==> src/rtl/coffee_vending_ctrl.sv <==
// rtl/coffee_vending_ctrl.sv - coin credit, drink pricing and timed recipe controller for the coffee machine
module coffee_vending_ctrl #(
    parameter int CREDIT_W    = 11,
    parameter int MAX_CREDIT  = 1500,
    parameter int NUM_DRINKS  = 4,
    localparam int SEL_W      = (NUM_DRINKS > 1) ? $clog2(NUM_DRINKS) : 1,
    parameter logic [NUM_DRINKS*CREDIT_W-1:0] PRICES = {11'd1000, 11'd800, 11'd600, 11'd500},
    parameter logic [NUM_DRINKS*20-1:0] RECIPE = {20'h32012, 20'h02122, 20'h00123, 20'h00023},
    parameter int TICK_CYCLES = 50_000_000
) (
    input  logic                clock,
    input  logic                reset,
    input  logic                coin_100,
    input  logic                coin_500,
    input  logic [SEL_W-1:0]    drink_sel,
    input  logic                start,
    input  logic                cancel,
    output logic [CREDIT_W-1:0] credit,
    output logic [CREDIT_W-1:0] change,
    output logic [4:0]          ingredient,
    output logic                busy,
    output logic                finished,
    output logic                coin_reject,
    output logic                insufficient
);

    localparam int PW = (TICK_CYCLES > 1) ? $clog2(TICK_CYCLES) : 1;

    localparam logic [1:0] S_IDLE     = 2'd0;
    localparam logic [1:0] S_DISPENSE = 2'd1;
    localparam logic [1:0] S_DONE     = 2'd2;

    // Step index 5 means "no further ingredient in this recipe".
    localparam logic [2:0] STEP_NONE = 3'd5;

    logic [1:0]          state;
    logic [SEL_W-1:0]    drink;
    logic [2:0]          step;
    logic [3:0]          tick_cnt;
    logic [PW-1:0]       presc;

    logic                tick;
    logic                sel_valid;
    int                  sel_idx;
    logic [CREDIT_W-1:0] sel_price;
    logic [2:0]          first_step;
    logic [2:0]          following_step;
    logic [3:0]          cur_dur;
    logic [CREDIT_W:0]   sum5;
    logic [CREDIT_W:0]   after5;
    logic [CREDIT_W:0]   sum1;
    logic [CREDIT_W:0]   coin_sum;
    logic                acc5;
    logic                acc1;
    logic                coin_rej;

    function automatic logic [3:0] dur_of(input int d, input int k);
        return RECIPE[(d*5 + k)*4 +: 4];
    endfunction

    // First ingredient at or after 'from' with a nonzero duration.
    function automatic logic [2:0] next_nz(input int d, input int from);
        logic [2:0] r;
        r = STEP_NONE;
        for (int k = 4; k >= 0; k--) begin
            if (k >= from && dur_of(d, k) != 4'd0) begin
                r = 3'(k);
            end
        end
        return r;
    endfunction

    // Drink lookup, recipe sequencing and coin acceptance (500 first, then 100 on the updated sum).
    always_comb begin
        tick           = (presc == PW'(TICK_CYCLES - 1));
        sel_valid      = (int'(drink_sel) < NUM_DRINKS);
        sel_idx        = sel_valid ? int'(drink_sel) : 0;
        sel_price      = PRICES[sel_idx*CREDIT_W +: CREDIT_W];
        first_step     = next_nz(sel_idx, 0);
        following_step = next_nz(int'(drink), int'(step) + 1);
        cur_dur        = dur_of(int'(drink), int'(step));
        sum5           = {1'b0, credit} + (CREDIT_W+1)'(500);
        acc5           = coin_500 && (sum5 <= (CREDIT_W+1)'(MAX_CREDIT));
        after5         = acc5 ? sum5 : {1'b0, credit};
        sum1           = after5 + (CREDIT_W+1)'(100);
        acc1           = coin_100 && (sum1 <= (CREDIT_W+1)'(MAX_CREDIT));
        coin_sum       = acc1 ? sum1 : after5;
        coin_rej       = (coin_500 && !acc5) || (coin_100 && !acc1);
    end

    // Main controller: credit handling in IDLE, timed valve sequencing in DISPENSE, one-tick finish in DONE.
    always_ff @(posedge clock or posedge reset) begin
        if (reset) begin
            state        <= S_IDLE;
            drink        <= '0;
            step         <= '0;
            tick_cnt     <= '0;
            presc        <= '0;
            credit       <= '0;
            change       <= '0;
            ingredient   <= '0;
            busy         <= 1'b0;
            finished     <= 1'b0;
            coin_reject  <= 1'b0;
            insufficient <= 1'b0;
        end else begin
            coin_reject  <= 1'b0;
            insufficient <= 1'b0;
            case (state)
                S_IDLE: begin
                    if (cancel) begin
                        change      <= credit;
                        credit      <= '0;
                        coin_reject <= coin_100 | coin_500;
                    end else if (start) begin
                        coin_reject <= coin_100 | coin_500;
                        if (sel_valid && credit >= sel_price) begin
                            drink    <= SEL_W'(sel_idx);
                            change   <= credit - sel_price;
                            credit   <= '0;
                            presc    <= '0;
                            tick_cnt <= '0;
                            busy     <= 1'b1;
                            if (first_step == STEP_NONE) begin
                                state      <= S_DONE;
                                finished   <= 1'b1;
                                ingredient <= '0;
                            end else begin
                                state      <= S_DISPENSE;
                                step       <= first_step;
                                ingredient <= 5'b00001 << first_step;
                            end
                        end else begin
                            insufficient <= 1'b1;
                        end
                    end else begin
                        credit      <= coin_sum[CREDIT_W-1:0];
                        coin_reject <= coin_rej;
                        if (acc5 || acc1) begin
                            change <= '0;
                        end
                    end
                end
                S_DISPENSE: begin
                    coin_reject <= coin_100 | coin_500;
                    if (tick) begin
                        presc <= '0;
                        if (tick_cnt + 4'd1 == cur_dur) begin
                            tick_cnt <= '0;
                            if (following_step == STEP_NONE) begin
                                state      <= S_DONE;
                                finished   <= 1'b1;
                                ingredient <= '0;
                            end else begin
                                step       <= following_step;
                                ingredient <= 5'b00001 << following_step;
                            end
                        end else begin
                            tick_cnt <= tick_cnt + 4'd1;
                        end
                    end else begin
                        presc <= presc + PW'(1);
                    end
                end
                S_DONE: begin
                    coin_reject <= coin_100 | coin_500;
                    if (tick) begin
                        presc    <= '0;
                        state    <= S_IDLE;
                        finished <= 1'b0;
                        busy     <= 1'b0;
                    end else begin
                        presc <= presc + PW'(1);
                    end
                end
                default: begin
                    state      <= S_IDLE;
                    busy       <= 1'b0;
                    finished   <= 1'b0;
                    ingredient <= '0;
                end
            endcase
        end
    end

endmodule

==> config.mk <==
export PLATFORM = ihp-sg13g2
export DESIGN_NAME = coffee_vending_ctrl
export DESIGN_NICKNAME = d
export VERILOG_FILES = /design/src/rtl/coffee_vending_ctrl.sv
export SDC_FILE = /design/constraint.sdc
export NUM_CORES = 1
export LEC_CHECK = 0
export BUFFER_PORTS_ARGS = -buffer_cell sg13g2_buf_2
export CORE_MARGIN = 20
export CORE_UTILIZATION = 59
export CTS_CLUSTER_DIAMETER = 50
export DETAILED_ROUTE_END_ITERATION = 10
export PLACE_DENSITY = 0.79
export SETUP_SLACK_MARGIN = 0.3
export SLEW_MARGIN = 20
export SYNTH_ARGS = -nofsm -noshare
export SYNTH_HDL_FRONTEND = slang
export SYNTH_SLANG_ARGS = --single-unit
==> constraint.sdc <==
create_clock -name clock -period 5.15 [get_ports clock]
set_input_delay 1.03 -clock clock [delete_from_list [all_inputs] [get_ports clock]]
set_output_delay 1.03 -clock clock [all_outputs]
set_load 0.01 [all_outputs]
==> results of run 1 <==
## flip-flops by register name (all words and copies together), names as in the netlist, 2 cells and up
signal	cells
step	3
presc	26
ingredient	5
state	2
tick_cnt	4
change	10
credit	9
drink	2
## worst max-delay path, delay by kind of cell
kind            cells  cell delay [ps]
mux                 1              190
simple gates        3              440
compound gates      3              830
buf+inv             3              460
## cell usage in the layout, fill, tap and decap left out, types with 2 or more instances in the layout
master	n
sg13g2_nand3b_1	9
sg13g2_buf_2	36
sg13g2_nand2b_1	14
sg13g2_tielo	2
sg13g2_o21ai_1	58
sg13g2_nor2b_1	15
sg13g2_a221oi_1	27
sg13g2_a21oi_1	55
sg13g2_xnor2_1	8
sg13g2_buf_1	65
sg13g2_and4_1	6
sg13g2_a21o_1	19
sg13g2_and3_1	2
sg13g2_or2_1	13
sg13g2_nand2_1	70
sg13g2_dfrbpq_1	65
sg13g2_buf_8	16
sg13g2_inv_1	43
sg13g2_nor3_1	24
sg13g2_nor2_2	2
sg13g2_and2_1	13
sg13g2_xor2_1	3
sg13g2_or3_1	6
sg13g2_a22oi_1	25
sg13g2_mux2_1	12
sg13g2_nor4_1	8
sg13g2_nor2_1	69
sg13g2_inv_2	2
sg13g2_nand4_1	10
sg13g2_nand3_1	37
## metrics by stage
| stage | cell area (um2) | instances |
|---|---|---|
| after floorplan | 9192 | 683 |
| after global placement | 9194 | 711 |
| after detailed placement | 9194 | 711 |
| after CTS | 9667 | 743 |
| after global routing | 9667 | 743 |
| final | 9667 | 743 |
## path summary, 6_finish.rpt
path                                                 from  slack [ps]  cells after the start                   endpoint
worst max-delay path                             coin_500        2400                     10     change[10]$_DFFE_PP0P_
worst min-delay path            ingredient[2]$_DFFE_PP0P_         280                      2  ingredient[2]$_DFFE_PP0P_
worst max register to register      credit[5]$_DFFE_PP0P_        2810                     10        step[2]$_DFFE_PP0P_
worst min register to register  ingredient[2]$_DFFE_PP0P_         280                      2  ingredient[2]$_DFFE_PP0P_
max in group asynchronous                           reset        3260                      6       presc[4]$_DFFE_PP0P_
min in group asynchronous                           reset         970                      2       drink[0]$_DFFE_PP0P_
## per-layer routing
| metal | wire length (um) | GRT usage | up-vias |
|---|---|---|---|
| Metal1 | - | - | 2546 |
| Metal5 | 14 | 0 | - |
| Metal4 | 863 | 0.002878 | 2 |
| Metal2 | 9010 | 0.2271 | 2313 |
| Metal3 | 7509 | 0.1341 | 185 |
## kinds of logic (layout without fill, tap and decap cells)
kind of cell / after synthesis / after routing / share of synthesized area
other: 1 / 2 / 0.0007903
buffers and inverters: 103 / 163 / 0.1049
AOI/OAI and AO/OA: 185 / 185 / 0.2117
DFF: 65 / 65 / 0.3467
and+or+nand+nor: 304 / 304 / 0.2906
xor gates and xnor gates: 11 / 11 / 0.01739
muxes: 13 / 13 / 0.02786
## power groups by stage
stage / clock network (mW) / registers (mW) / logic, mW
6_report: 0.393 / 0.653 / 0.0413
5_1_grt: 0.422 / 0.652 / 0.0456
4_1_cts: 0.401 / 0.653 / 0.0407
3_5_place_dp: 0 / 0.659 / 0.0405
3_3_place_gp: 0 / 0.659 / 0.0392
2_1_floorplan: 0 / 0.660 / 0.0326
## final cells by class
type / count / area share
multi-input combinational: 513 / 0.5203
sequential: 65 / 0.3294
timing repair buffer: 101 / 0.08258
clock buffer: 17 / 0.04054
inverter: 30 / 0.01727
clock inverter: 15 / 0.008446
tie: 2 / 0.001502
==> impl_metrics.ini, run 1 <==
[run_status]
outcome = finished with violations
violations = max-fanout violations

[detailed_routing]
drt-wirelength-per-cell_um = 23.41
drc = 0
number_of_violations_reported_at_the_end_of_detailed_routing_iteration_0 = 275
totalWireLength_um = 17400
drtAntennaViolNets = 0
detailed_route_vias_per_instance = 6.791
routed-via-count = 5046
firstDrtPassIters = 4

[yosys]
synth_top_area_cell = sg13g2_dfrbpq_1
ys_seq_area_frac = 0.3467
synthesis.area_um2 = 9184
synth_most_common_cell = sg13g2_nand2_1
netlist_top_cells_area = sg13g2_dfrbpq_1, sg13g2_o21ai_1, sg13g2_nand2_1
synth_largest_type_area_fraction = 0.3467
ys_seq_elements = 65
synth_cell_types = 40
postSynthCellCount = 682
post_synthesis_area_per_instance_um2 = 13.47
post_synth_most_frequent_cells = sg13g2_nand2_1, sg13g2_nor2_1, sg13g2_dfrbpq_1
yosysWarningCount = 1
synth_top_flop_cell = sg13g2_dfrbpq_1

[setup_path]
cp_slowest_stage_delay_ps = 420
worstPathArrival_ps = 2960
crit_chain = buf_2 > nand2b_1 > buf_1 > nor4_1 > o21ai_1 > a221oi_1 > nor3_1 > a21oi_1 > buf_1 > mux2_1
timing.critical_path.required_ps = 5370
timing.critical_path.to_type = register
most_frequent_cell_on_the_critical_path = sg13g2_buf_1
timing.critical_path.fanout_max = 8
path_class = in -> reg
worstSetupStartpointType = input port
slowest_stage = sg13g2_a221oi_1

[grt]
antenna_found_initial = 0
globalRouteTotalUtil = 0.08827
grt_remaining_overflow = 0
first_global_vias = 4776
grt_pass1_wl_um = 28470
grt_max_degree = 17

[sta]
fin_hold_ws_ps = 281.2
rsz0062_at_grt = no
timing_worst_slew_pin_value_ps = 480.5
report.final.hold_viol_count = 0
timing.final.setup_violations = 0
setup_ws_final_ps = 2403
finalCriticalPeriod_ps = 2747
worst_slew_margin_rel = 0.8084
final_max_slew_viol_count = 0
final_skew_ps = 8.497
maxClockFrequency_mhz = 364.0
fin_tns_setup_ps = 0
final_min_period_over_clock_period = 0.5334
drv_fanout = 1

[finish]
finish.net_count = 738
postLayoutCoreUtil = 0.6429
share_of_final_layout_standard_cells_stronger_than_drive_strength_1 = 0.08479
area.sequential_um2 = 3184
n_antenna_cell = 0
area_growth_pct = 5.255
n_fill_cell = 791
multiInputGateArea_um2 = 5030

[power_and_ir_drop]
p_leak_nw = 383.1
pwr-share-comb = 0.038
power.ir.vdd_worst_mv = 2.143
seq_power_share = 0.600
power.clock.fraction = 0.361
switching_power_mw = 0.1773
report.power.total_mw = 1.087
p_sw_frac = 0.1631
powerDensity_nw_per_um2 = 112.4
internal_power_mw = 0.9093

[place]
portBuffers = 36
gpl.final_weighted_congestion = 0.5077
post-dp-hpwl_um = 13360
post-place-ws_ps = 2117

[die]
die_y_um = 164.8
die_w_um = 164.8
start_util = 0.6108
floorplan.core_area_um2 = 15040
num_io_pins = 39
die_area_um2 = 27150
tap-cell-count = 0
placementRows = 32

[clock_tree]
path_clk_slew_ps = 30
cts_max_path_buffers = 2
post_cts_resize_count = 0
clock_latency_ps = 330
clock-sinks = 65
cts_tree = built
numCtsBuffers = 17
cts_root_buffer = sg13g2_buf_4
cts_htree_levels = 4
cts_setup_buffers = 0
cts_hold_buf = 0

[flow_run]
max_cap_viol_count = 0

[hold_path]
min-delay-path-class = reg -> reg
Power figures use the tool's default switching activity.
==> run 2: changes to the inputs <==
- CORE_UTILIZATION: 59 -> 56
- clock period: 5.15 -> 2.4 ns (I/O delays scaled with it)
==> run 2 against run 1 <==
  * The flow still finishes with violations (max-fanout violations)
  * Register-to-register slack got worse by 2400 ps
  * Via count increased by 2.9%
  * Critical endpoint is now tick_cnt[3]$_DFFE_PP0P_
  * Clock skew decreased by 3.1 ps
  * Wire length increased by 7.0%
  * First-iteration DRC count increased by 80%
  * Sequential power increased by 110%
  * Largest cell class unchanged
  * Clock-buffer cell count unchanged
  * Utilization decreased by 2.9 points
  * Sequential cell count unchanged
  * Die area increased by 4.0%
==> impl_metrics.ini, run 2 (synthesized netlist as in run 1, its figures left out) <==
[setup_path]
worstSetupStartpointType = register
cp_slowest_stage_delay_ps = 260
path_class = reg -> reg
worstPathBufferInverterCount = 2
worstPathArrival_ps = 2210
timing.critical_path.fanout_max = 8
crit_chain = buf_1 > nand2b_1 > a21oi_1 > nor4_1 > a221oi_1 > buf_1 > nand2_2 > a21o_1 > nor4_1 > a21o_1
critPathTopFamily = compound AO/OA/AOI/OAI gates
slowest_stage = sg13g2_dfrbpq_1
rrSetupSlack_ps = 410
timing.critical_path.to_type = register
timing.critical_path.required_ps = 2620

[die]
die_y_um = 168.1
placementRows = 33
die_area_um2 = 28250
num_io_pins = 39
tap-cell-count = 0
floorplan.core_area_um2 = 15930
die_w_um = 168.1
start_util = 0.5767

[grt]
globalRouteTotalUtil = 0.09014
antenna_found_initial = 0
grt_pass1_wl_um = 30310
first_global_vias = 4900
grt_remaining_overflow = 0
grt_max_degree = 17

[power_and_ir_drop]
report.power.total_mw = 2.353
switching_power_mw = 0.4002
seq_power_share = 0.595
internal_power_mw = 1.953
power.ir.vdd_worst_mv = 3.274
pwr-share-comb = 0.039
powerDensity_nw_per_um2 = 240.8
p_sw_frac = 0.1701
p_leak_nw = 428.8
power.clock.fraction = 0.366

[place]
portBuffers = 36
post-dp-hpwl_um = 14330
gpl.final_weighted_congestion = 0.5048

[sta]
timing.final.setup_violations = 0
maxClockFrequency_mhz = 503.3
worst_slew_margin_rel = 0.8664
timing_worst_slew_pin_value_ps = 335.0
final_skew_ps = 5.363
final_max_slew_viol_count = 0
fin_tns_setup_ps = 0
rsz0062_at_grt = no
final_min_period_over_clock_period = 0.8278
report.final.hold_viol_count = 0
drv_fanout = 1
finalCriticalPeriod_ps = 1987

[detailed_routing]
totalWireLength_um = 18610
drc = 0
routed-via-count = 5191
number_of_violations_reported_at_the_end_of_detailed_routing_iteration_0 = 496
drt-wirelength-per-cell_um = 24.62
firstDrtPassIters = 4
detailed_route_vias_per_instance = 6.866
drtAntennaViolNets = 0

[run_status]
violations = max-fanout violations
outcome = finished with violations

[finish]
regMostFlops = presc
flip_flop_count_of_the_largest_register_all_copies_and_words_added = 26
commonest_non_fill_non_tap_cells_in_the_layout = sg13g2_buf_1, sg13g2_nand2_1, sg13g2_nor2_1, sg13g2_dfrbpq_1, sg13g2_o21ai_1
n_antenna_cell = 0
area_growth_pct = 6.381
share_of_final_layout_standard_cells_stronger_than_drive_strength_1 = 0.08730
largest_registers = presc (26), change (10), credit (9)
postLayoutCoreUtil = 0.6135
layout.cells.most_common = sg13g2_buf_1
finish.net_count = 751

[clock_tree]
path_clk_slew_ps = 30
numCtsBuffers = 17
cts_htree_levels = 4
cts_max_path_buffers = 2
cts_root_buffer = sg13g2_buf_4
clock-sinks = 65
cts_tree = built
clock_latency_ps = 340
cts_setup_buffers = 0

[flow_run]
max_cap_viol_count = 0

[hold_path]
min-delay-path-class = reg -> reg
[run 2: cell types whose count changed in the layout (fill, tap and decap cells not counted), sizes merged]
cell  change
buf      +13
[run 2: final timing paths]
kind	startpoint	end	depth (start not counted)
min reg2reg	ingredient[4]$_DFFE_PP0P_	ingredient[4]$_DFFE_PP0P_	2
max	credit[8]$_DFFE_PP0P_	tick_cnt[3]$_DFFE_PP0P_	10
min in group asynchronous	reset	change[3]$_DFFE_PP0P_	2
max reg2reg	credit[8]$_DFFE_PP0P_	tick_cnt[3]$_DFFE_PP0P_	10
max in group asynchronous	reset	presc[14]$_DFFE_PP0P_	4
min	ingredient[4]$_DFFE_PP0P_	ingredient[4]$_DFFE_PP0P_	2
[run 2: tightest hold or removal path: stages (launching register included)]
cell and delay (ps):
sg13g2_dfrbpq_1 180, sg13g2_nand2_1 40, sg13g2_o21ai_1 40
[run 2: area by class of cell]
type	instances	area, um2
Inverter	30	168.7
Fill cell	885	6156
Timing Repair Buffer	114	894.5
Sequential cell	65	3184
Multi-Input combinational cell	513	5035
Clock inverter	15	81.65
Tie cell	2	14.52
Clock buffer	17	391.9
[run 2: what timing repair did]
item	4_1_cts	5_1_grt
hold buffers	0	0
endpoints found under the setup margin	0	10
resized for setup	0	3
[run 2: through the flow]
step | instances | setup slack (ps) | hold slack, ps | cell area, um2
2_1_floorplan | 683 | 574.5 | 270.5 | 9192
3_3_place_gp | 724 | 270.9 | 270.1 | 9288
3_5_place_dp | 724 | 180.3 | 278.6 | 9288
4_1_cts | 756 | 440.5 | 287.8 | 9761
5_1_grt | 756 | 306.1 | 304.1 | 9771
6_report | 756 | 413.2 | 286.4 | 9771
[run 2: layer usage]
layer,share of wire,vias to the layer above,GRT usage,wire (um)
Metal5,0.00038,-,0,7
Metal4,0.054,2,0.002263,1003
Metal3,0.42,237,0.1309,7853
Metal2,0.52,2374,0.2412,9744
Metal1,-,2578,-,-
[run 2: power groups by stage]
stage	logic (mW)	clock network (mW)	registers, mW
5_1_grt	0.100	0.916	1.40
3_5_place_dp	0.0886	0	1.41
6_report	0.0910	0.862	1.40
2_1_floorplan	0.0699	0	1.42
3_3_place_gp	0.0856	0	1.41
4_1_cts	0.0895	0.875	1.40
==> run 3: changes to the inputs <==
- clock period: 2.4 -> 1.8 ns (I/O delays scaled with it)
==> run 3 against run 2 <==
  * The flow still finishes with violations (max-fanout violations)
  * Die area stayed put
  * Combinational power is 91% higher
  * Sequential power is 34% higher
  * Clock-buffer cell count stayed put
  * Final cell count is 14% higher
  * Worst setup slack worse by 400 ps
  * Highest routed layer unchanged
==> impl_metrics.ini, run 3 (synthesized netlist as in run 1, its figures left out) <==
[place]
dpl.cell_count = 756
post-dp-hpwl_um = 14410
gpl.final_weighted_congestion = 0.5155
portBuffers = 36
post-place-ws_ps = -74.53

[power_and_ir_drop]
p_leak_nw = 367.5
report.power.total_mw = 3.195
powerDensity_nw_per_um2 = 279.5
power.ir.vdd_worst_mv = 4.189

[setup_path]
worstReg2RegEnd = credit[3]$_DFFE_PP0P_
worstSetupStartpointType = register
timing.critical_path.fanout_max = 5
rr_startpoint = credit[4]$_DFFE_PP0P_
worst-r2r-cell-count = 14
worstPathArrival_ps = 1980
rrSetupSlack_ps = 10
path_class = reg -> reg
timing.critical_path.to_type = register
timing.critical_path.required_ps = 2000

[sta]
timing_worst_slew_pin_value_ps = 299.3
timing.final.setup_violations = 0
final_skew_ps = 2.551
fin_tns_setup_ps = 0
rsz0062_at_grt = yes
final_max_slew_viol_count = 0
worst_slew_margin_rel = 0.8806
drv_fanout = 1
report.final.hold_viol_count = 0
final_min_period_over_clock_period = 0.9917
maxClockFrequency_mhz = 560.2
finalCriticalPeriod_ps = 1785
setup_ws_final_ps = 14.88

[clock_tree]
path_clk_slew_ps = 40
cts_root_buffer = sg13g2_buf_4
cts_htree_levels = 4
numCtsBuffers = 17
cts_max_path_buffers = 2
cts_tree = built
clock-sinks = 65
clock_latency_ps = 330

[die]
die_y_um = 168.1
die_area_um2 = 28250
num_io_pins = 39
die_w_um = 168.1
tap-cell-count = 0
floorplan.core_area_um2 = 15930
placementRows = 33
start_util = 0.5767

[detailed_routing]
firstDrtPassIters = 6
detailed_route_vias_per_instance = 6.927
routed-wl-metal4_um = 2545
drt-wirelength-per-cell_um = 25.99
routed-via-count = 5950
wl_metal3_um = 8606
number_of_violations_reported_at_the_end_of_detailed_routing_iteration_0 = 484
drtAntennaViolNets = 0
drc = 0
wl_metal2_um = 11120
totalWireLength_um = 22320

[finish]
commonest_non_fill_non_tap_cells_in_the_layout = sg13g2_buf_1, sg13g2_nor2_1, sg13g2_nand2_1, sg13g2_buf_2, sg13g2_o21ai_1
largest_registers = presc (26), change (10), credit (9)
area_growth_pct = 24.50
share_of_final_layout_standard_cells_stronger_than_drive_strength_1 = 0.2293
instances_no_fill = 859
postLayoutCoreUtil = 0.7179
layout.cells.most_common = sg13g2_buf_1
regMostFlops = presc
flip_flop_count_of_the_largest_register_all_copies_and_words_added = 26
n_antenna_cell = 0
finish.net_count = 854

[grt]
grt_max_degree = 17
grt_pass1_wl_um = 32830
globalRouteTotalUtil = 0.09820
grt_remaining_overflow = 0
first_global_vias = 5288
antenna_found_initial = 0

[run_status]
violations = max-fanout violations
outcome = finished with violations

[flow_run]
max_cap_viol_count = 0

[hold_path]
min-delay-path-class = in -> async
==> run 3: changes by cell type in the layout (fill, tap and decap cells not counted), moves of 11 or more <==
| cell | delta |
|---|---|
| sg13g2_dfrbpq_2 | +15 |
| sg13g2_nor3_1 | -11 |
| sg13g2_buf_1 | +50 |
| sg13g2_nor3_2 | +11 |
| sg13g2_dfrbpq_1 | -15 |
| sg13g2_a21oi_1 | -17 |
| sg13g2_a21oi_2 | +17 |
| sg13g2_buf_8 | +24 |
| sg13g2_buf_2 | +22 |
==> run 3: how the worst max path moves through the flow <==
stage	from	to	slack [ps]	cells past startpoint
global route	credit[4]$_DFFE_PP0P_	credit[3]$_DFFE_PP0P_	-70	14
CTS	credit[4]$_DFFE_PP0P_	presc[2]$_DFFE_PP0P_	210	11
floorplan	coin_500	credit[4]$_DFFE_PP0P_	140	11
detailed placement	drink_sel[0]	change[6]$_DFFE_PP0P_	-70	11
finish	credit[4]$_DFFE_PP0P_	credit[3]$_DFFE_PP0P_	10	14
global placement	coin_500	credit[5]$_DFFE_PP0P_	-20	10
==> run 3: repair_timing <==
action                     CTS  global route
hold buffers                 0             0
setup endpoints to repair   59            63
resized for setup           64            67
pin swaps                   38            36
setup buffers               54            17
==> run 3: cell type report <==
| type | count | area [um2] |
|---|---|---|
| Multi-Input combinational cell | 513 | 5374 |
| Timing Repair Buffer | 217 | 2186 |
| Clock inverter | 15 | 81.65 |
| Sequential cell | 65 | 3211 |
| Fill cell | 716 | 4492 |
| Inverter | 30 | 174.2 |
| Clock buffer | 17 | 391.9 |
| Tie cell | 2 | 14.52 |
==> run 3: critical path: stages (launching register included) <==
cell and delay (ps):
sg13g2_dfrbpq_2 190, sg13g2_buf_2 90, sg13g2_a21oi_2 130, sg13g2_nand3_1 140, sg13g2_o21ai_1 180, sg13g2_a221oi_1 80, sg13g2_buf_2 120, sg13g2_buf_8 80
sg13g2_buf_1 70, sg13g2_nor3_2 150, sg13g2_buf_1 120, sg13g2_buf_1 80, sg13g2_a21oi_2 30, sg13g2_xnor2_1 100, sg13g2_o21ai_1 90
==> run 3: through the flow <==
step	hold slack, ps	cell area (um2)
3_5_place_dp	282.1	9667
6_report	243.2	11430
5_1_grt	225.5	11430
4_1_cts	231.9	10880
3_3_place_gp	270.0	9667
2_1_floorplan	270.5	9324
==> run 3: power breakdown <==
group	switching (mW)	internal (mW)	total, mW
logic	0.0987	0.0755	0.174
registers	0.000177	1.87	1.87
clock network	0.457	0.695	1.15
==> run 3: layer usage <==
| layer | up-vias | part of all wire | GRT usage |
|---|---|---|---|
| Metal1 | 2788 | - | - |
| Metal2 | 2721 | 0.50 | 0.2648 |
| Metal3 | 433 | 0.39 | 0.1380 |
| Metal4 | 8 | 0.11 | 0.006466 |
| Metal5 | - | 0.0024 | 0 |
